The PDK used here is ASAP7 with modified .lib files: the timing, capacitance and power values were changed, while the .lef, .gds and wire RC files are unchanged. All results below are for the modified .lib, and differ from what the original PDK gives.

**src/rtl/aes_txn_sequencer_if.sv**
```systemverilog
// rtl/aes_txn_sequencer_if.sv - request/response, key-core and cipher-core signal bundle
interface aes_txn_sequencer_if #(
    parameter int DATA_W = 128,
    parameter int KEY_W  = 256,
    parameter int TAG_W  = 4
);
    logic              req_valid;
    logic              req_ready;
    logic [1:0]        req_op;
    logic [KEY_W-1:0]  req_key;
    logic [1:0]        req_mode;
    logic [DATA_W-1:0] req_data;
    logic [TAG_W-1:0]  req_tag;

    logic              rsp_valid;
    logic              rsp_ready;
    logic [DATA_W-1:0] rsp_data;
    logic [TAG_W-1:0]  rsp_tag;
    logic [1:0]        rsp_err;

    logic [KEY_W-1:0]  key_i_key;
    logic [1:0]        key_i_key_mode;
    logic              key_i_start;
    logic              key_o_key_ready;

    logic [DATA_W-1:0] cph_i_data;
    logic              cph_i_data_valid;
    logic              cph_i_ende;
    logic              cph_i_enable;
    logic              cph_o_ready;
    logic              cph_o_data_valid;
    logic [DATA_W-1:0] cph_o_data;

    modport slave (
        input  req_valid, req_op, req_key, req_mode, req_data, req_tag, rsp_ready,
               key_o_key_ready, cph_o_ready, cph_o_data_valid, cph_o_data,
        output req_ready, rsp_valid, rsp_data, rsp_tag, rsp_err,
               key_i_key, key_i_key_mode, key_i_start,
               cph_i_data, cph_i_data_valid, cph_i_ende, cph_i_enable
    );

    modport master (
        output req_valid, req_op, req_key, req_mode, req_data, req_tag, rsp_ready,
               key_o_key_ready, cph_o_ready, cph_o_data_valid, cph_o_data,
        input  req_ready, rsp_valid, rsp_data, rsp_tag, rsp_err,
               key_i_key, key_i_key_mode, key_i_start,
               cph_i_data, cph_i_data_valid, cph_i_ende, cph_i_enable
    );
endinterface

```
**src/rtl/aes_txn_sequencer.sv**
```systemverilog
// rtl/aes_txn_sequencer.sv - queues AES key-load/encrypt/decrypt requests and sequences the cores
module aes_txn_sequencer #(
    parameter int DATA_W  = 128,
    parameter int KEY_W   = 256,
    parameter int DEPTH   = 4,
    parameter int TAG_W   = 4,
    parameter int TIMEOUT = 1023
) (
    input  logic               clk,
    input  logic               reset_n,
    aes_txn_sequencer_if.slave bus
);
    localparam int AW    = $clog2(DEPTH);
    localparam int RQ_W  = 2 + KEY_W + 2 + DATA_W + TAG_W;
    localparam int RS_W  = DATA_W + TAG_W + 2;
    localparam int CNT_W = $clog2(TIMEOUT + 1);

    localparam logic [1:0] ERR_OK      = 2'b00;
    localparam logic [1:0] ERR_TIMEOUT = 2'b01;
    localparam logic [1:0] ERR_ILLEGAL = 2'b10;
    localparam logic [1:0] ERR_NOKEY   = 2'b11;

    typedef enum logic [2:0] {
        S_IDLE, S_KEY_START, S_KEY_WAIT, S_CPH_WAIT_RDY, S_CPH_ISSUE, S_CPH_WAIT_DATA, S_RESP
    } state_e;

    // request FIFO
    logic [RQ_W-1:0] rq_mem [DEPTH];
    logic [AW:0]     rq_wptr_q, rq_rptr_q;
    logic            rq_empty, rq_full, rq_push, rq_pop;
    logic [1:0]        hd_op, hd_mode;
    logic [KEY_W-1:0]  hd_key;
    logic [DATA_W-1:0] hd_data;
    logic [TAG_W-1:0]  hd_tag;

    assign rq_empty      = (rq_wptr_q == rq_rptr_q);
    assign rq_full       = (rq_wptr_q[AW] != rq_rptr_q[AW]) && (rq_wptr_q[AW-1:0] == rq_rptr_q[AW-1:0]);
    assign bus.req_ready = reset_n && !rq_full;
    assign rq_push       = bus.req_valid && bus.req_ready;
    assign {hd_op, hd_key, hd_mode, hd_data, hd_tag} = rq_mem[rq_rptr_q[AW-1:0]];

    always_ff @(posedge clk) begin
        if (rq_push) begin
            rq_mem[rq_wptr_q[AW-1:0]] <= {bus.req_op, bus.req_key, bus.req_mode, bus.req_data, bus.req_tag};
        end
    end

    // response FIFO
    logic [RS_W-1:0]   rs_mem [DEPTH];
    logic [AW:0]       rs_wptr_q, rs_rptr_q;
    logic              rs_empty, rs_full, rs_push, rs_pop;
    logic [DATA_W-1:0] rs_data;
    logic [TAG_W-1:0]  rs_tag;
    logic [1:0]        rs_err;

    assign rs_empty = (rs_wptr_q == rs_rptr_q);
    assign rs_full  = (rs_wptr_q[AW] != rs_rptr_q[AW]) && (rs_wptr_q[AW-1:0] == rs_rptr_q[AW-1:0]);
    assign rs_pop   = bus.rsp_valid && bus.rsp_ready;
    assign {rs_data, rs_tag, rs_err} = rs_mem[rs_rptr_q[AW-1:0]];

    // payload is gated so nothing stale or uninitialised is visible without rsp_valid
    assign bus.rsp_valid = !rs_empty;
    assign bus.rsp_data  = bus.rsp_valid ? rs_data : '0;
    assign bus.rsp_tag   = bus.rsp_valid ? rs_tag  : '0;
    assign bus.rsp_err   = bus.rsp_valid ? rs_err  : '0;

    // FSM and transaction state
    state_e            state_q, state_d;
    logic [CNT_W-1:0]  cnt_q, cnt_d;
    logic              key_loaded_q, key_loaded_d;
    logic [1:0]        cur_op_q, cur_op_d, cur_mode_q, cur_mode_d;
    logic [KEY_W-1:0]  cur_key_q, cur_key_d;
    logic [DATA_W-1:0] cur_data_q, cur_data_d, res_data_q, res_data_d;
    logic [TAG_W-1:0]  cur_tag_q, cur_tag_d;
    logic [1:0]        res_err_q, res_err_d;
    logic              timed_out;

    always_ff @(posedge clk) begin
        if (rs_push) begin
            rs_mem[rs_wptr_q[AW-1:0]] <= {res_data_q, cur_tag_q, res_err_q};
        end
    end

    always_ff @(posedge clk or negedge reset_n) begin
        if (!reset_n) begin
            rq_wptr_q    <= '0;
            rq_rptr_q    <= '0;
            rs_wptr_q    <= '0;
            rs_rptr_q    <= '0;
            state_q      <= S_IDLE;
            cnt_q        <= '0;
            key_loaded_q <= 1'b0;
            cur_op_q     <= '0;
            cur_mode_q   <= '0;
            cur_key_q    <= '0;
            cur_data_q   <= '0;
            cur_tag_q    <= '0;
            res_data_q   <= '0;
            res_err_q    <= '0;
        end else begin
            if (rq_push) rq_wptr_q <= rq_wptr_q + 1'b1;
            if (rq_pop)  rq_rptr_q <= rq_rptr_q + 1'b1;
            if (rs_push) rs_wptr_q <= rs_wptr_q + 1'b1;
            if (rs_pop)  rs_rptr_q <= rs_rptr_q + 1'b1;
            state_q      <= state_d;
            cnt_q        <= cnt_d;
            key_loaded_q <= key_loaded_d;
            cur_op_q     <= cur_op_d;
            cur_mode_q   <= cur_mode_d;
            cur_key_q    <= cur_key_d;
            cur_data_q   <= cur_data_d;
            cur_tag_q    <= cur_tag_d;
            res_data_q   <= res_data_d;
            res_err_q    <= res_err_d;
        end
    end

    // counter value k means the current cycle is the (k+1)-th spent in a wait state
    assign timed_out = (cnt_q == CNT_W'(TIMEOUT - 1));

    always_comb begin
        state_d      = state_q;
        cnt_d        = '0;
        key_loaded_d = key_loaded_q;
        cur_op_d     = cur_op_q;
        cur_mode_d   = cur_mode_q;
        cur_key_d    = cur_key_q;
        cur_data_d   = cur_data_q;
        cur_tag_d    = cur_tag_q;
        res_data_d   = res_data_q;
        res_err_d    = res_err_q;
        rq_pop       = 1'b0;
        rs_push      = 1'b0;
        case (state_q)
            S_IDLE: begin
                if (!rq_empty && !rs_full) begin
                    rq_pop     = 1'b1;
                    cur_op_d   = hd_op;
                    cur_mode_d = hd_mode;
                    cur_key_d  = hd_key;
                    cur_data_d = hd_data;
                    cur_tag_d  = hd_tag;
                    res_data_d = '0;
                    res_err_d  = ERR_OK;
                    case (hd_op)
                        2'b00: begin
                            state_d      = S_KEY_START;
                            key_loaded_d = 1'b0;
                        end
                        2'b11: begin
                            state_d   = S_RESP;
                            res_err_d = ERR_ILLEGAL;
                        end
                        default: begin
                            if (key_loaded_q) begin
                                state_d = S_CPH_WAIT_RDY;
                            end else begin
                                state_d   = S_RESP;
                                res_err_d = ERR_NOKEY;
                            end
                        end
                    endcase
                end
            end
            S_KEY_START: state_d = S_KEY_WAIT;
            S_KEY_WAIT: begin
                if (bus.key_o_key_ready) begin
                    state_d      = S_RESP;
                    key_loaded_d = 1'b1;
                end else if (timed_out) begin
                    state_d      = S_RESP;
                    res_err_d    = ERR_TIMEOUT;
                    key_loaded_d = 1'b0;
                end
            end
            S_CPH_WAIT_RDY: begin
                if (bus.cph_o_ready) begin
                    state_d = S_CPH_ISSUE;
                end else if (timed_out) begin
                    state_d   = S_RESP;
                    res_err_d = ERR_TIMEOUT;
                end
            end
            S_CPH_ISSUE: state_d = S_CPH_WAIT_DATA;
            S_CPH_WAIT_DATA: begin
                if (bus.cph_o_data_valid) begin
                    state_d    = S_RESP;
                    res_data_d = bus.cph_o_data;
                end else if (timed_out) begin
                    state_d   = S_RESP;
                    res_err_d = ERR_TIMEOUT;
                end
            end
            S_RESP: begin
                rs_push = 1'b1;
                state_d = S_IDLE;
            end
            default: state_d = S_IDLE;
        endcase
        if ((state_d == state_q) &&
            (state_q == S_KEY_WAIT || state_q == S_CPH_WAIT_RDY || state_q == S_CPH_WAIT_DATA)) begin
            cnt_d = cnt_q + 1'b1;
        end
    end

    // key stays presented through expansion so the core may sample it late
    assign bus.key_i_start      = (state_q == S_KEY_START);
    assign bus.key_i_key        = (state_q == S_KEY_START || state_q == S_KEY_WAIT) ? cur_key_q  : '0;
    assign bus.key_i_key_mode   = (state_q == S_KEY_START || state_q == S_KEY_WAIT) ? cur_mode_q : '0;
    assign bus.cph_i_data_valid = (state_q == S_CPH_ISSUE);
    assign bus.cph_i_data       = (state_q == S_CPH_ISSUE) ? cur_data_q : '0;
    assign bus.cph_i_enable     = (state_q == S_CPH_ISSUE || state_q == S_CPH_WAIT_DATA);
    assign bus.cph_i_ende       = bus.cph_i_enable && cur_op_q[1];
endmodule
```
**src/flat_wrapper.sv**
```systemverilog
// flat-port wrapper written by rule: the top's interface ports become plain ports
module aes_txn_sequencer_flat 
#(
    parameter int DATA_W  = 128,
    parameter int KEY_W   = 256,
    parameter int DEPTH   = 4,
    parameter int TAG_W   = 4,
    parameter int TIMEOUT = 1023
)
  (clk, reset_n, bus_req_valid, bus_req_op, bus_req_key, bus_req_mode, bus_req_data, bus_req_tag, bus_rsp_ready, bus_key_o_key_ready, bus_cph_o_ready, bus_cph_o_data_valid, bus_cph_o_data, bus_req_ready, bus_rsp_valid, bus_rsp_data, bus_rsp_tag, bus_rsp_err, bus_key_i_key, bus_key_i_key_mode, bus_key_i_start, bus_cph_i_data, bus_cph_i_data_valid, bus_cph_i_ende, bus_cph_i_enable);
  aes_txn_sequencer_if #(.DATA_W(DATA_W), .KEY_W(KEY_W), .TAG_W(TAG_W)) bus_i ();
  input  logic clk;
  input  logic reset_n;
  input wire logic [$bits(bus_i.req_valid)-1:0] bus_req_valid;
  input wire logic [$bits(bus_i.req_op)-1:0] bus_req_op;
  input wire logic [$bits(bus_i.req_key)-1:0] bus_req_key;
  input wire logic [$bits(bus_i.req_mode)-1:0] bus_req_mode;
  input wire logic [$bits(bus_i.req_data)-1:0] bus_req_data;
  input wire logic [$bits(bus_i.req_tag)-1:0] bus_req_tag;
  input wire logic [$bits(bus_i.rsp_ready)-1:0] bus_rsp_ready;
  input wire logic [$bits(bus_i.key_o_key_ready)-1:0] bus_key_o_key_ready;
  input wire logic [$bits(bus_i.cph_o_ready)-1:0] bus_cph_o_ready;
  input wire logic [$bits(bus_i.cph_o_data_valid)-1:0] bus_cph_o_data_valid;
  input wire logic [$bits(bus_i.cph_o_data)-1:0] bus_cph_o_data;
  output wire logic [$bits(bus_i.req_ready)-1:0] bus_req_ready;
  output wire logic [$bits(bus_i.rsp_valid)-1:0] bus_rsp_valid;
  output wire logic [$bits(bus_i.rsp_data)-1:0] bus_rsp_data;
  output wire logic [$bits(bus_i.rsp_tag)-1:0] bus_rsp_tag;
  output wire logic [$bits(bus_i.rsp_err)-1:0] bus_rsp_err;
  output wire logic [$bits(bus_i.key_i_key)-1:0] bus_key_i_key;
  output wire logic [$bits(bus_i.key_i_key_mode)-1:0] bus_key_i_key_mode;
  output wire logic [$bits(bus_i.key_i_start)-1:0] bus_key_i_start;
  output wire logic [$bits(bus_i.cph_i_data)-1:0] bus_cph_i_data;
  output wire logic [$bits(bus_i.cph_i_data_valid)-1:0] bus_cph_i_data_valid;
  output wire logic [$bits(bus_i.cph_i_ende)-1:0] bus_cph_i_ende;
  output wire logic [$bits(bus_i.cph_i_enable)-1:0] bus_cph_i_enable;
  assign bus_i.req_valid = bus_req_valid;
  assign bus_i.req_op = bus_req_op;
  assign bus_i.req_key = bus_req_key;
  assign bus_i.req_mode = bus_req_mode;
  assign bus_i.req_data = bus_req_data;
  assign bus_i.req_tag = bus_req_tag;
  assign bus_i.rsp_ready = bus_rsp_ready;
  assign bus_i.key_o_key_ready = bus_key_o_key_ready;
  assign bus_i.cph_o_ready = bus_cph_o_ready;
  assign bus_i.cph_o_data_valid = bus_cph_o_data_valid;
  assign bus_i.cph_o_data = bus_cph_o_data;
  assign bus_req_ready = bus_i.req_ready;
  assign bus_rsp_valid = bus_i.rsp_valid;
  assign bus_rsp_data = bus_i.rsp_data;
  assign bus_rsp_tag = bus_i.rsp_tag;
  assign bus_rsp_err = bus_i.rsp_err;
  assign bus_key_i_key = bus_i.key_i_key;
  assign bus_key_i_key_mode = bus_i.key_i_key_mode;
  assign bus_key_i_start = bus_i.key_i_start;
  assign bus_cph_i_data = bus_i.cph_i_data;
  assign bus_cph_i_data_valid = bus_i.cph_i_data_valid;
  assign bus_cph_i_ende = bus_i.cph_i_ende;
  assign bus_cph_i_enable = bus_i.cph_i_enable;
  aes_txn_sequencer #(.DATA_W(DATA_W), .KEY_W(KEY_W), .DEPTH(DEPTH), .TAG_W(TAG_W), .TIMEOUT(TIMEOUT)) u_core (.clk(clk), .reset_n(reset_n), .bus(bus_i));
endmodule
```
**config.mk**
```make
export PLATFORM = asap7
export DESIGN_NAME = aes_txn_sequencer_flat
export DESIGN_NICKNAME = d
export VERILOG_FILES = /design/src/rtl/aes_txn_sequencer_if.sv /design/src/rtl/aes_txn_sequencer.sv /design/src/flat_wrapper.sv
export SDC_FILE = /design/constraint.sdc
export NUM_CORES = 2
export LEC_CHECK = 0
export BUFFER_PORTS_ARGS = -buffer_cell BUFx2_ASAP7_75t_R
export CELL_PAD_IN_SITES_DETAIL_PLACEMENT = 1
export CELL_PAD_IN_SITES_GLOBAL_PLACEMENT = 1
export CORE_ASPECT_RATIO = 1.75
export CORE_MARGIN = 2.5
export CORE_UTILIZATION = 33
export CORNER = TC
export DETAILED_ROUTE_END_ITERATION = 12
export GPL_TIMING_DRIVEN = 0
export PLACE_DENSITY_LB_ADDON = 0.1
export SYNTH_ARGS = -nofsm -noshare
export SYNTH_HDL_FRONTEND = slang
export SYNTH_SLANG_ARGS = --single-unit
export TC_NLDM_LIB_FILES = /design/modified/asap7sc7p5t_AO_RVT_TT_nldm_211120.lib /design/modified/asap7sc7p5t_INVBUF_RVT_TT_nldm_220122.lib /design/modified/asap7sc7p5t_OA_RVT_TT_nldm_211120.lib /design/modified/asap7sc7p5t_SIMPLE_RVT_TT_nldm_211120.lib /design/modified/asap7sc7p5t_SEQ_RVT_TT_nldm_220123.lib
```
**constraint.sdc**
```tcl
# times in ps, capacitances in fF
create_clock -name clk -period 1450 [get_ports clk]
set_input_delay 290 -clock clk [delete_from_list [all_inputs] [get_ports clk]]
set_output_delay 290 -clock clk [all_outputs]
set_load 10 [all_outputs]
```
**asap7_excerpts/config.mk**
```make
# From asap7/config.mk (excerpt)
# A value set with ?= is a default, which the design's own settings replace.
export DONT_USE_CELLS          = *x1p*_ASAP7* *xp*_ASAP7*
export DONT_USE_CELLS          += SDF* ICG*
export PLACE_DENSITY ?= 0.60
export MIN_ROUTING_LAYER       ?= M2
export MIN_CLK_ROUTING_LAYER   ?= M4
export MAX_ROUTING_LAYER       ?= M7
```
**asap7_excerpts/tech.lef**
```lef
# From asap7/lef/asap7_tech_1x_201209.lef (excerpt)
LAYER M1
  TYPE ROUTING ;
  DIRECTION VERTICAL ;
  PITCH 0.036 ;
  WIDTH 0.018 ;
END M1
LAYER M2
  TYPE ROUTING ;
  DIRECTION HORIZONTAL ;
  WIDTH 0.018 ;
  PITCH 0.045 0.036 ;
END M2
LAYER M3
  TYPE ROUTING ;
  DIRECTION VERTICAL ;
  PITCH 0.036 ;
  WIDTH 0.018 ;
END M3
LAYER M4
  TYPE ROUTING ;
  DIRECTION HORIZONTAL ;
  PITCH 0.048 ;
  WIDTH 0.024 ;
END M4
LAYER M5
  TYPE ROUTING ;
  DIRECTION VERTICAL ;
  PITCH 0.048 ;
  WIDTH 0.024 ;
END M5
LAYER M6
  TYPE ROUTING ;
  DIRECTION HORIZONTAL ;
  PITCH 0.064 ;
  WIDTH 0.032 ;
END M6
LAYER M7
  TYPE ROUTING ;
  DIRECTION VERTICAL ;
  PITCH 0.064 ;
  WIDTH 0.032 ;
  TYPE ROUTING ;
  DIRECTION VERTICAL ;
END M7
# From asap7/lef/asap7sc7p5t_28_R_1x_220121a.lef (excerpt)
SITE asap7sc7p5t
  CLASS CORE ;
  SIZE 0.054 BY 0.270 ;
END asap7sc7p5t
```
**asap7_excerpts/setRC.tcl**
```tcl
# From asap7/setRC.tcl (excerpt)
# Resistance in kohm and capacitance in fF, per um of wire. Final timing uses extracted values instead.
set_layer_rc -layer M2 -resistance 4.62311E-02 -capacitance 1.84542E-01
set_layer_rc -layer M3 -resistance 3.63251E-02 -capacitance 1.53955E-01
set_layer_rc -layer M4 -resistance 2.03083E-02 -capacitance 1.89434E-01
set_layer_rc -layer M5 -resistance 1.93005E-02 -capacitance 1.71593E-01
set_layer_rc -layer M6 -resistance 1.18619E-02 -capacitance 1.76146E-01
set_layer_rc -layer M7 -resistance 1.25311E-02 -capacitance 1.47030E-01
set_wire_rc -signal -resistance 3.23151E-02 -capacitance 1.73323E-01
set_wire_rc -clock -resistance 5.13971E-02 -capacitance 1.44549E-01
```
**asap7_excerpts/modified/cells.lib**
```liberty
/* modified .lib (not the original values) */
/* An excerpt, not the whole library; the values are the modified ones that the flow read. Cells:
   for some kinds of gate, the type with the most total area after synthesis. Some cells of the
   worst setup path after synthesis are included. Delay tables are given for some arcs of that path,
   cut to the rows and columns near its slews and loads. The other tables are samples, cut to their
   first index points. Units and nominal conditions, the same in each file, are given once. Other
   cells, attributes and tables are omitted. */
/* /design/modified/asap7sc7p5t_AO_RVT_TT_nldm_211120.lib (modified) */
library (asap7sc7p5t_AO_RVT_TT_nldm_211120) {
  delay_model : table_lookup;
  capacitive_load_unit (1,ff);
  leakage_power_unit : "1pW";
  time_unit : "1ps";
  voltage_unit : "1V";
  input_threshold_pct_fall : 50;
  input_threshold_pct_rise : 50;
  nom_voltage : 0.7;
  output_threshold_pct_fall : 50;
  output_threshold_pct_rise : 50;
  slew_lower_threshold_pct_fall : 10;
  slew_lower_threshold_pct_rise : 10;
  slew_upper_threshold_pct_fall : 90;
  slew_upper_threshold_pct_rise : 90;
  lu_table_template (delay_template_7x7_x1) {
    variable_1 : input_net_transition;
    variable_2 : total_output_net_capacitance;
  }
  power_lut_template (power_template_7x7_x1) {
    variable_1 : input_transition_time;
    variable_2 : total_output_net_capacitance;
  }
  cell (AO21x1_ASAP7_75t_R) {
    area : 0.08748;
    leakage_power () {
      value : 138.32;
    }
    pin (Y) {
      direction : output;
      function : "(A1 * A2) + (B)";
      timing () {
        related_pin : "A1";
        timing_sense : positive_unate;
        timing_type : combinational;
        cell_rise (delay_template_7x7_x1) {
          index_1 ("10, 20, 40");
          index_2 ("0.72, 1.44");
          values ( \
            "25.4843, 30.1723", \
            "28.401, 33.094", \
            "32.9549, 37.7281" \
          );
        }
      }
      internal_power () {
        related_pin : "B";
        when : "(!A1 * !A2)";
        rise_power (power_template_7x7_x1) {
          index_1 ("5, 10");
          index_2 ("0.72, 1.44, 2.88");
          values ( \
            "0.0636754, 0.0662294, 0.0683204", \
            "0.0610546, 0.0634643, 0.0656321" \
          );
        }
      }
    }
    pin (A1) {
      direction : input;
      capacitance : 0.633868;
      rise_capacitance : 0.633868;
      fall_capacitance : 0.624126;
    }
    pin (A2) {
      direction : input;
      capacitance : 0.649823;
      rise_capacitance : 0.649823;
      fall_capacitance : 0.649355;
    }
    pin (B) {
      direction : input;
      capacitance : 0.65064;
      rise_capacitance : 0.643541;
      fall_capacitance : 0.65064;
    }
  }
}
/* /design/modified/asap7sc7p5t_INVBUF_RVT_TT_nldm_220122.lib (modified) */
library (asap7sc7p5t_INVBUF_RVT_TT_nldm_211120) {
  lu_table_template (delay_template_7x7_x1) {
    variable_1 : input_net_transition;
    variable_2 : total_output_net_capacitance;
  }
  cell (BUFx2_ASAP7_75t_R) {
    area : 0.0729;
    leakage_power () {
      value : 75.0343;
    }
    pin (Y) {
      direction : output;
      function : "A";
      timing () {
        related_pin : "A";
        timing_sense : positive_unate;
        timing_type : combinational;
        cell_rise (delay_template_7x7_x1) {
          index_1 ("10, 20, 40, 80, 160");
          index_2 ("2.88, 5.76, 11.52, 23.04");
          values ( \
            "29.3348, 37.4628, 52.6527, 82.788", \
            "33.6798, 41.6263, 56.8127, 87.0103", \
            "40.9728, 49.0022, 64.2535, 94.3737", \
            "50.8042, 58.8918, 74.2251, 104.416", \
            "63.9801, 72.2002, 87.5699, 117.793" \
          );
        }
      }
    }
    pin (A) {
      direction : input;
      capacitance : 0.673192;
      rise_capacitance : 0.673192;
      fall_capacitance : 0.67313;
    }
  }
  cell (INVx1_ASAP7_75t_R) {
    area : 0.04374;
    leakage_power () {
      value : 49.624;
    }
    pin (Y) {
      direction : output;
      function : "!A";
      timing () {
        related_pin : "A";
        timing_sense : negative_unate;
        timing_type : combinational;
        cell_fall (delay_template_7x7_x1) {
          index_1 ("40, 80, 160");
          index_2 ("2.88, 5.76, 11.52");
          values ( \
            "38.5956, 55.0269, 84.2384", \
            "52.1187, 74.0137, 106.817", \
            "69.6538, 100.053, 144.643" \
          );
        }
      }
    }
    pin (A) {
      direction : input;
      capacitance : 0.539337;
      rise_capacitance : 0.539337;
      fall_capacitance : 0.539093;
    }
  }
}
/* /design/modified/asap7sc7p5t_OA_RVT_TT_nldm_211120.lib (modified) */
library (asap7sc7p5t_OA_RVT_TT_nldm_211120) {
  lu_table_template (delay_template_7x7_x1) {
    variable_1 : input_net_transition;
    variable_2 : total_output_net_capacitance;
  }
  cell (OA211x2_ASAP7_75t_R) {
    area : 0.11664;
    leakage_power () {
      value : 177.46;
    }
    pin (Y) {
      direction : output;
      function : "(A1 * B * C) + (A2 * B * C)";
      timing () {
        related_pin : "A1";
        timing_sense : positive_unate;
        timing_type : combinational;
        cell_rise (delay_template_7x7_x1) {
          index_1 ("5, 10");
          index_2 ("1.44, 2.88, 5.76");
          values ( \
            "30.4776, 35.3279, 43.4261", \
            "32.1099, 36.9664, 45.0549" \
          );
        }
      }
    }
    pin (A1) {
      direction : input;
      capacitance : 0.58571;
      rise_capacitance : 0.579748;
      fall_capacitance : 0.58571;
    }
    pin (A2) {
      direction : input;
      capacitance : 0.62029;
      rise_capacitance : 0.619981;
      fall_capacitance : 0.62029;
    }
    pin (B) {
      direction : input;
      capacitance : 0.472574;
      rise_capacitance : 0.472574;
      fall_capacitance : 0.465059;
    }
    pin (C) {
      direction : input;
      capacitance : 0.485345;
      rise_capacitance : 0.485345;
      fall_capacitance : 0.475027;
    }
  }
}
/* /design/modified/asap7sc7p5t_SIMPLE_RVT_TT_nldm_211120.lib (modified) */
library (asap7sc7p5t_SIMPLE_RVT_TT_nldm_211120) {
  lu_table_template (delay_template_7x7_x1) {
    variable_1 : input_net_transition;
    variable_2 : total_output_net_capacitance;
  }
  power_lut_template (power_template_7x7_x1) {
    variable_1 : input_transition_time;
    variable_2 : total_output_net_capacitance;
  }
  cell (AND2x2_ASAP7_75t_R) {
    area : 0.08748;
    leakage_power () {
      value : 170.756;
    }
    pin (Y) {
      direction : output;
      function : "(A * B)";
      timing () {
        related_pin : "A";
        timing_sense : positive_unate;
        timing_type : combinational;
        cell_rise (delay_template_7x7_x1) {
          index_1 ("5, 10, 20");
          index_2 ("1.44, 2.88");
          values ( \
            "37.281, 44.1556", \
            "39.6049, 46.4588", \
            "44.034, 50.8761" \
          );
        }
      }
    }
    pin (A) {
      direction : input;
      capacitance : 0.44466;
      rise_capacitance : 0.44466;
      fall_capacitance : 0.432495;
    }
    pin (B) {
      direction : input;
      capacitance : 0.484216;
      rise_capacitance : 0.483943;
      fall_capacitance : 0.484216;
    }
  }
  cell (MAJx2_ASAP7_75t_R) {
    area : 0.13122;
    leakage_power () {
      value : 196.641;
    }
    pin (Y) {
      direction : output;
      function : "(A * B) + (A * C) + (B * C)";
      timing () {
        related_pin : "A";
        timing_sense : positive_unate;
        timing_type : combinational;
        cell_rise (delay_template_7x7_x1) {
          index_1 ("5, 10");
          index_2 ("1.44, 2.88");
          values ( \
            "25.0775, 29.5274", \
            "26.7845, 31.2256" \
          );
        }
      }
    }
    pin (A) {
      direction : input;
      capacitance : 0.717142;
      rise_capacitance : 0.716705;
      fall_capacitance : 0.717142;
    }
    pin (B) {
      direction : input;
      capacitance : 1.35325;
      rise_capacitance : 1.34252;
      fall_capacitance : 1.35325;
    }
    pin (C) {
      direction : input;
      capacitance : 1.15081;
      rise_capacitance : 1.15081;
      fall_capacitance : 1.14981;
    }
  }
  cell (NAND2x1_ASAP7_75t_R) {
    area : 0.08748;
    leakage_power () {
      value : 89.4108;
    }
    pin (Y) {
      direction : output;
      function : "(!A) + (!B)";
      timing () {
        related_pin : "B";
        timing_sense : negative_unate;
        timing_type : combinational;
        cell_rise (delay_template_7x7_x1) {
          index_1 ("40, 80");
          index_2 ("0.72, 1.44");
          values ( \
            "23.4642, 29.7162", \
            "31.8816, 40.5194" \
          );
        }
      }
    }
    pin (A) {
      direction : input;
      capacitance : 1.0595;
      rise_capacitance : 1.0595;
      fall_capacitance : 1.02075;
    }
    pin (B) {
      direction : input;
      capacitance : 1.05965;
      rise_capacitance : 1.05806;
      fall_capacitance : 1.05965;
    }
  }
  cell (NOR2x1_ASAP7_75t_R) {
    area : 0.08748;
    leakage_power () {
      value : 63.1884;
    }
    pin (Y) {
      direction : output;
      function : "(!A * !B)";
      timing () {
        related_pin : "B";
        timing_sense : negative_unate;
        timing_type : combinational;
        cell_fall (delay_template_7x7_x1) {
          index_1 ("40, 80");
          index_2 ("2.88, 5.76, 11.52");
          values ( \
            "45.5955, 63.3252, 95.819", \
            "61.0817, 84.7425, 121.307" \
          );
        }
      }
      internal_power () {
        related_pin : "B";
        rise_power (power_template_7x7_x1) {
          index_1 ("5, 10");
          index_2 ("0.72, 1.44");
          values ( \
            "0.216677, 0.220923", \
            "0.209807, 0.216342" \
          );
        }
      }
    }
    pin (A) {
      direction : input;
      capacitance : 1.15156;
      rise_capacitance : 1.1083;
      fall_capacitance : 1.15156;
    }
    pin (B) {
      direction : input;
      capacitance : 1.16976;
      rise_capacitance : 1.16976;
      fall_capacitance : 1.16692;
    }
  }
  cell (OR2x2_ASAP7_75t_R) {
    area : 0.08748;
    leakage_power () {
      value : 151.688;
    }
    pin (Y) {
      direction : output;
      function : "(A) + (B)";
      timing () {
        related_pin : "A";
        timing_sense : positive_unate;
        timing_type : combinational;
        cell_rise (delay_template_7x7_x1) {
          index_1 ("5, 10, 20");
          index_2 ("1.44, 2.88");
          values ( \
            "31.0256, 36.6828", \
            "33.9839, 39.6679", \
            "39.6305, 45.2411" \
          );
        }
      }
    }
    pin (A) {
      direction : input;
      capacitance : 0.663799;
      rise_capacitance : 0.64905;
      fall_capacitance : 0.663799;
    }
    pin (B) {
      direction : input;
      capacitance : 0.682201;
      rise_capacitance : 0.682201;
      fall_capacitance : 0.680622;
    }
  }
  cell (TIEHIx1_ASAP7_75t_R) {
    area : 0.04374;
    leakage_power () {
      value : 0.640088;
    }
    pin (H) {
      direction : output;
      function : "1";
    }
  }
  cell (XNOR2x2_ASAP7_75t_R) {
    area : 0.16038;
    leakage_power () {
      value : 229.441;
    }
    pin (Y) {
      direction : output;
      function : "(A * B) + (!A * !B)";
      timing () {
        related_pin : "A";
        timing_sense : positive_unate;
        timing_type : combinational;
        when : "B";
        cell_rise (delay_template_7x7_x1) {
          index_1 ("5, 10");
          index_2 ("1.44, 2.88");
          values ( \
            "34.4099, 40.2171", \
            "36.2242, 42.0306" \
          );
        }
      }
    }
    pin (A) {
      direction : input;
      capacitance : 1.04074;
      rise_capacitance : 1.03618;
      fall_capacitance : 1.04074;
    }
    pin (B) {
      direction : input;
      capacitance : 1.00617;
      rise_capacitance : 1.00617;
      fall_capacitance : 0.894274;
    }
  }
}
/* /design/modified/asap7sc7p5t_SEQ_RVT_TT_nldm_220123.lib (modified) */
library (asap7sc7p5t_SEQ_RVT_TT_nldm_220123) {
  lu_table_template (delay_template_7x7) {
    variable_1 : input_net_transition;
    variable_2 : total_output_net_capacitance;
  }
  power_lut_template (passive_power_template_7x1) {
    variable_1 : input_transition_time;
  }
  cell (DFFASRHQNx1_ASAP7_75t_R) {
    area : 0.37908;
    pin (QN) {
      direction : output;
      function : "IQN";
      timing () {
        related_pin : "CLK";
        timing_sense : non_unate;
        timing_type : rising_edge;
        cell_rise (delay_template_7x7) {
          index_1 ("5, 10");
          index_2 ("0.72, 1.44, 2.88");
          values ( \
            "78.9804, 86.9678, 100.102", \
            "81.6365, 89.6212, 102.765" \
          );
        }
      }
    }
    pin (CLK) {
      direction : input;
      capacitance : 0.421238;
      rise_capacitance : 0.421238;
      fall_capacitance : 0.419597;
    }
    pin (D) {
      direction : input;
      capacitance : 0.511128;
      rise_capacitance : 0.511128;
      fall_capacitance : 0.508467;
    }
    pin (RESETN) {
      direction : input;
      capacitance : 0.673209;
      rise_capacitance : 0.673209;
      fall_capacitance : 0.670965;
    }
    pin (SETN) {
      direction : input;
      capacitance : 0.9823;
      rise_capacitance : 0.980288;
      fall_capacitance : 0.9823;
    }
    ff (IQN,IQNN) {
      clear : "!SETN";
      clocked_on : "CLK";
      next_state : "!D";
      preset : "!RESETN";
    }
  }
  cell (DFFHQNx1_ASAP7_75t_R) {
    area : 0.2916;
    leakage_power () {
      value : 167.708;
    }
    pin (QN) {
      direction : output;
      function : "IQN";
    }
    pin (CLK) {
      direction : input;
      capacitance : 0.43201;
      rise_capacitance : 0.431765;
      fall_capacitance : 0.43201;
      internal_power () {
        when : "(!D * !QN)";
        fall_power (passive_power_template_7x1) {
          index_1 ("5, 10, 20");
          values ( \
            "0.407424, 0.404988, 0.400799" \
          );
        }
      }
    }
    pin (D) {
      direction : input;
      capacitance : 0.508528;
      rise_capacitance : 0.508528;
      fall_capacitance : 0.505692;
    }
    ff (IQN,IQNN) {
      clocked_on : "CLK";
      next_state : "!D";
    }
  }
}
```
(results with the modified .lib)
== The excerpt's cells in the synthesized netlist ==
{| class="wikitable"
|+ Cells by type
! library cell !! number !! total area (um2)
|-
| DFFHQNx1 || 2,104 || 613.526
|-
| DFFASRHQNx1 || 547 || 207.357
|-
| AO21x1 || 2,211 || 193.418
|-
| NOR2x1 || 1,957 || 171.198
|-
| OA211x2 || 663 || 77.332
|-
| AND2x2 || 797 || 69.722
|-
| NAND2x1 || 676 || 59.136
|-
| BUFx2 || 786 || 57.299
|-
| OR2x2 || 399 || 34.905
|-
| INVx1 || 415 || 18.152
|-
| XNOR2x2 || 13 || 2.085
|-
| MAJx2 || 1 || 0.131
|-
| TIEHIx1 || 1 || 0.044
|-
| other types (26) || 1,904 || 221.529
|-
| all cells || 12,474 || 1,725.835
|}

== Cell delays on the worst setup path before layout ==
Ideal clock, no wire load.

* Path type: flip-flop to output port
* Launch clock arrival: 0.0 ps

{| class="wikitable"
|+ Arcs
! library cell !! timing arc !! transitions !! input transition (ps) !! load (fF) !! arc delay (ps)
|-
| DFFASRHQNx1 || CLK to QN || rise to rise || 0.0 || 0.67 || 75.8
|-
| BUFx2 || A to Y || rise to rise || 28.7 || 6.52 || 46.8
|-
| INVx1 || A to Y || rise to fall || 42.8 || 4.44 || 48.6
|-
| NAND2x1 || B to Y || fall to rise || 59.0 || 0.63 || 26.6
|-
| AO21x1 || A1 to Y || rise to rise || 28.5 || 0.67 || 30.0
|-
| BUFx2 || A to Y || rise to rise || 16.0 || 5.10 || 38.1
|-
| BUFx2 || A to Y || rise to rise || 34.5 || 10.70 || 60.1
|-
| BUFx2 || A to Y || rise to rise || 66.6 || 11.70 || 71.3
|-
| NOR2x1 || B to Y || rise to fall || 72.8 || 10.00 || 107.3
|}

* Data arrival time: 504.7 ps
* Required time: 1,160.0 ps
* Path slack: 655.3 ps

(results with the modified .lib)
==> impl_metrics.yaml <==
layout:
  fill_cells: 29602
  final_common_cell: "AO21x1"
  drive_gt1_frac: 0.366
  finalNetCount: 14728
  multiInputGateArea_um2: 783
  syn2layout_area_growth_pct: 11.5
  diodes: 0
  stdcell_area_um2: 1930
  layout_common_cells: "2211 x AO21x1, 2104 x DFFHQNx1, 1957 x NOR2x1, 1837 x BUFx2, 797 x AND2x2"
  regArea_um2: 821
run_status:
  status: "finished clean"
grt:
  grt_overflow_total: 0
  grt_pass1_wl_mm: 79.1
  first_global_vias: 112925
  grtUsageTotal: 0.110
  grt_start_max_net_pins: 60
route:
  drt_iter0_markers: 1931
  vias_per_cell: 7.68
  wirelength_mm: 57.3
  ant_nets: 0
  vias: 117987
  dr.pass1.iters: 4
  detail_route.wl_per_cell_um: 3.73
  drc_errors: 0
place:
  io_buffers: 1052
  gp_congestion: 0.592
  dp_hpwl_mm: 45.5
  dpl-instance-area_um2: 1860
timing:
  relSlewSlack: 0.188
  finalClockSkew_ps: 25.5
  period_share: 0.815
  setup_violations: 0
  hold_violations: 0
  timing.fmax_ghz: 0.847
  final.setup.tns_ps: 0
  period_needed_ps: 1181
  report.final.slew_viol_count: 0
  rsz0062_at_grt: "no"
  worst_pin_slew_ps: 260
floorplanning:
  pin_count: 1053
  die_w_um: 59.7
  die_height_um: 101
  die_area_um2: 6010
  row_count: 353
  core-area_um2: 5200
  start_util: 0.332
clock_tree:
  path_clk_slew_ps: 24
  post-cts-setup-buffer-count: 0
  clock-sinks: 2651
  cts_hold_buf: 0
  ctsHtreeMaxLevel: 3
  post_cts_resized: 0
  cts_max_path_buffers: 4
  clk_root_buffer_cell: "BUFx24"
  cts_buffers: 117
  clkLatencyLatePin_ps: 207
  cts_tree: "built"
setup_path:
  startpoint_type: "flip-flop"
  arrival_ps: 891
  cp_slowest_cell: "BUFx2"
  path_class: "reg2out"
  cpMostUsedCell: "BUFx2"
  slowest_delay_ps: 99
  critPathTopFamily: "buffers and inverters"
  crit_path_max_fanout: 10
  worstPathCellList: "BUFx2 -> INVx2 -> NAND2x1 -> AO21x1 -> BUFx2 -> BUFx2 -> BUFx2 -> NOR2x1 -> BUFx2"
  crit_required_ps: 1160
  worst-path-buf-inv: 6
  end_kind: "output port"
logic_synthesis:
  yosysTopAreaCell: "DFFHQNx1"
  ys_seq_area_frac: 0.476
  synth.distinct_cells: 39
  synth-xor-area-share: 0.00196
  syn_inst: 12474
  yosys.area_share.simple: 0.203
  synth_comb_area_leader: "compound AO/OA/AOI/OAI gates"
  synth.avg_cell_area_um2: 0.138
  synth_compound_area_frac: 0.248
  synth_area_leaders: "DFFHQNx1 36%, DFFASRHQNx1 12%, AO21x1 11%"
  synthesis.area_um2: 1730
  ys.warnings.count: 1
  synth_top_area_frac: 0.355
  yosys.area_share.adder: 0.0000760
  ys_seq_elements: 2651
power:
  power.density_nw_per_um2: 6230
  p_leak_uw: 1.33
  max-vdd-ir-drop_uv: 2090
min_path:
  worst_hold_path_type: "in2async"
run:
  cap_violations: 0
-- synthesized netlist by cell type, drive strengths merged --
cell	number
AO21	2612
DFFHQN	2104
NOR2	1958
BUF	1022
AND2	798
NAND2	676
OA211	663
OA21	662
DFFASRHQN	547
INV	416
AOI21	410
OR2	399
AND3	156
XNOR2	14
OR3	9
XOR2	7
OR4	6
OAI21	3
AND4	2
AO211	2
AO32	2
AO221	1
AO33	1
MAJ	1
NAND3	1
OA22	1
TIEHI	1
-- sequential cells by signal, summed over array words and instances, names as in the netlist --
| register | flops |
|---|---|
| u_core.cnt_q | 10 |
| u_core.cur_data_q | 128 |
| u_core.cur_key_q | 256 |
| u_core.cur_mode_q | 2 |
| u_core.cur_op_q | 1 |
| u_core.cur_tag_q | 4 |
| u_core.key_loaded_q | 1 |
| u_core.res_data_q | 128 |
| u_core.res_err_q | 2 |
| u_core.rq_mem | 1568 |
| u_core.rq_rptr_q | 3 |
| u_core.rq_wptr_q | 3 |
| u_core.rs_mem | 536 |
| u_core.rs_rptr_q | 3 |
| u_core.rs_wptr_q | 3 |
| u_core.state_q | 3 |
-- logic make-up (layout without fill, tap and decap cells) --
kind of cell / Yosys count / count (layout)
AO/OA/AOI/OAI: 4357 / 4357
XOR/XNOR: 21 / 21
adder cells (fa/ha/maj): 1 / 1
buffers and inverters: 1438 / 2717
flip-flops: 2651 / 2651
other: 1 / 547
AND/OR/NAND/NOR: 4005 / 4005
-- report_power, final --
| group | internal, uW | switching, uW |
|---|---|---|
| sequential | 2920 | 834 |
| clock | 674 | 758 |
| combinational | 2600 | 4210 |
-- per-layer routing --
metal / routed length [um] / GRT usage
M2: 20200 / 0.220
M3: 29500 / 0.246
M4: 5880 / 0.0457
M5: 1670 / 0.0202
M6: 1 / 0
M7: 0 / 0
-- cell type report --
cell class              instances  share of cell area
plain buffers                1022              0.0539
clock buffers                 154              0.0292
clock inverters                63             0.00366
inverters                     416             0.00946
multi-input cells            8384               0.407
flip-flops and latches       2651               0.426
well taps                    1061              0.0161
tie cells                     547              0.0124
repair buffers               1062              0.0422
-- final timing paths --
kind / start / to / slack [ps] / cells past startpoint
setup / recovery: u_core.state_q[1] / bus_key_i_key[138] / 269 / 9
hold / removal: reset_n / u_core.res_data_q[93] / 82 / 1
setup reg to reg: u_core.rs_rptr_q[0] / u_core.res_data_q[105] / 730 / 9
hold reg to reg: u_core.rs_mem[3][5] / u_core.rs_mem[3][5] / 85 / 1
max in group asynchronous: reset_n / u_core.cur_key_q[25] / 917 / 5
min in group clk: u_core.rs_mem[3][5] / u_core.rs_mem[3][5] / 85 / 1
-- per-stage QoR --
stage	power, uW	hold WS (ps)	instances	setup WS (ps)	util
floorplan	9280	83.3	13020	655	-
global placement	10600	85.9	15133	-1595	0.357
detailed placement	10700	86.6	15143	370	0.358
CTS	12100	35.6	15360	200	0.370
global route	12500	62.7	15360	216	0.370
finish	12000	82.2	15360	269	0.370
Power figures use the tool's default switching activity.
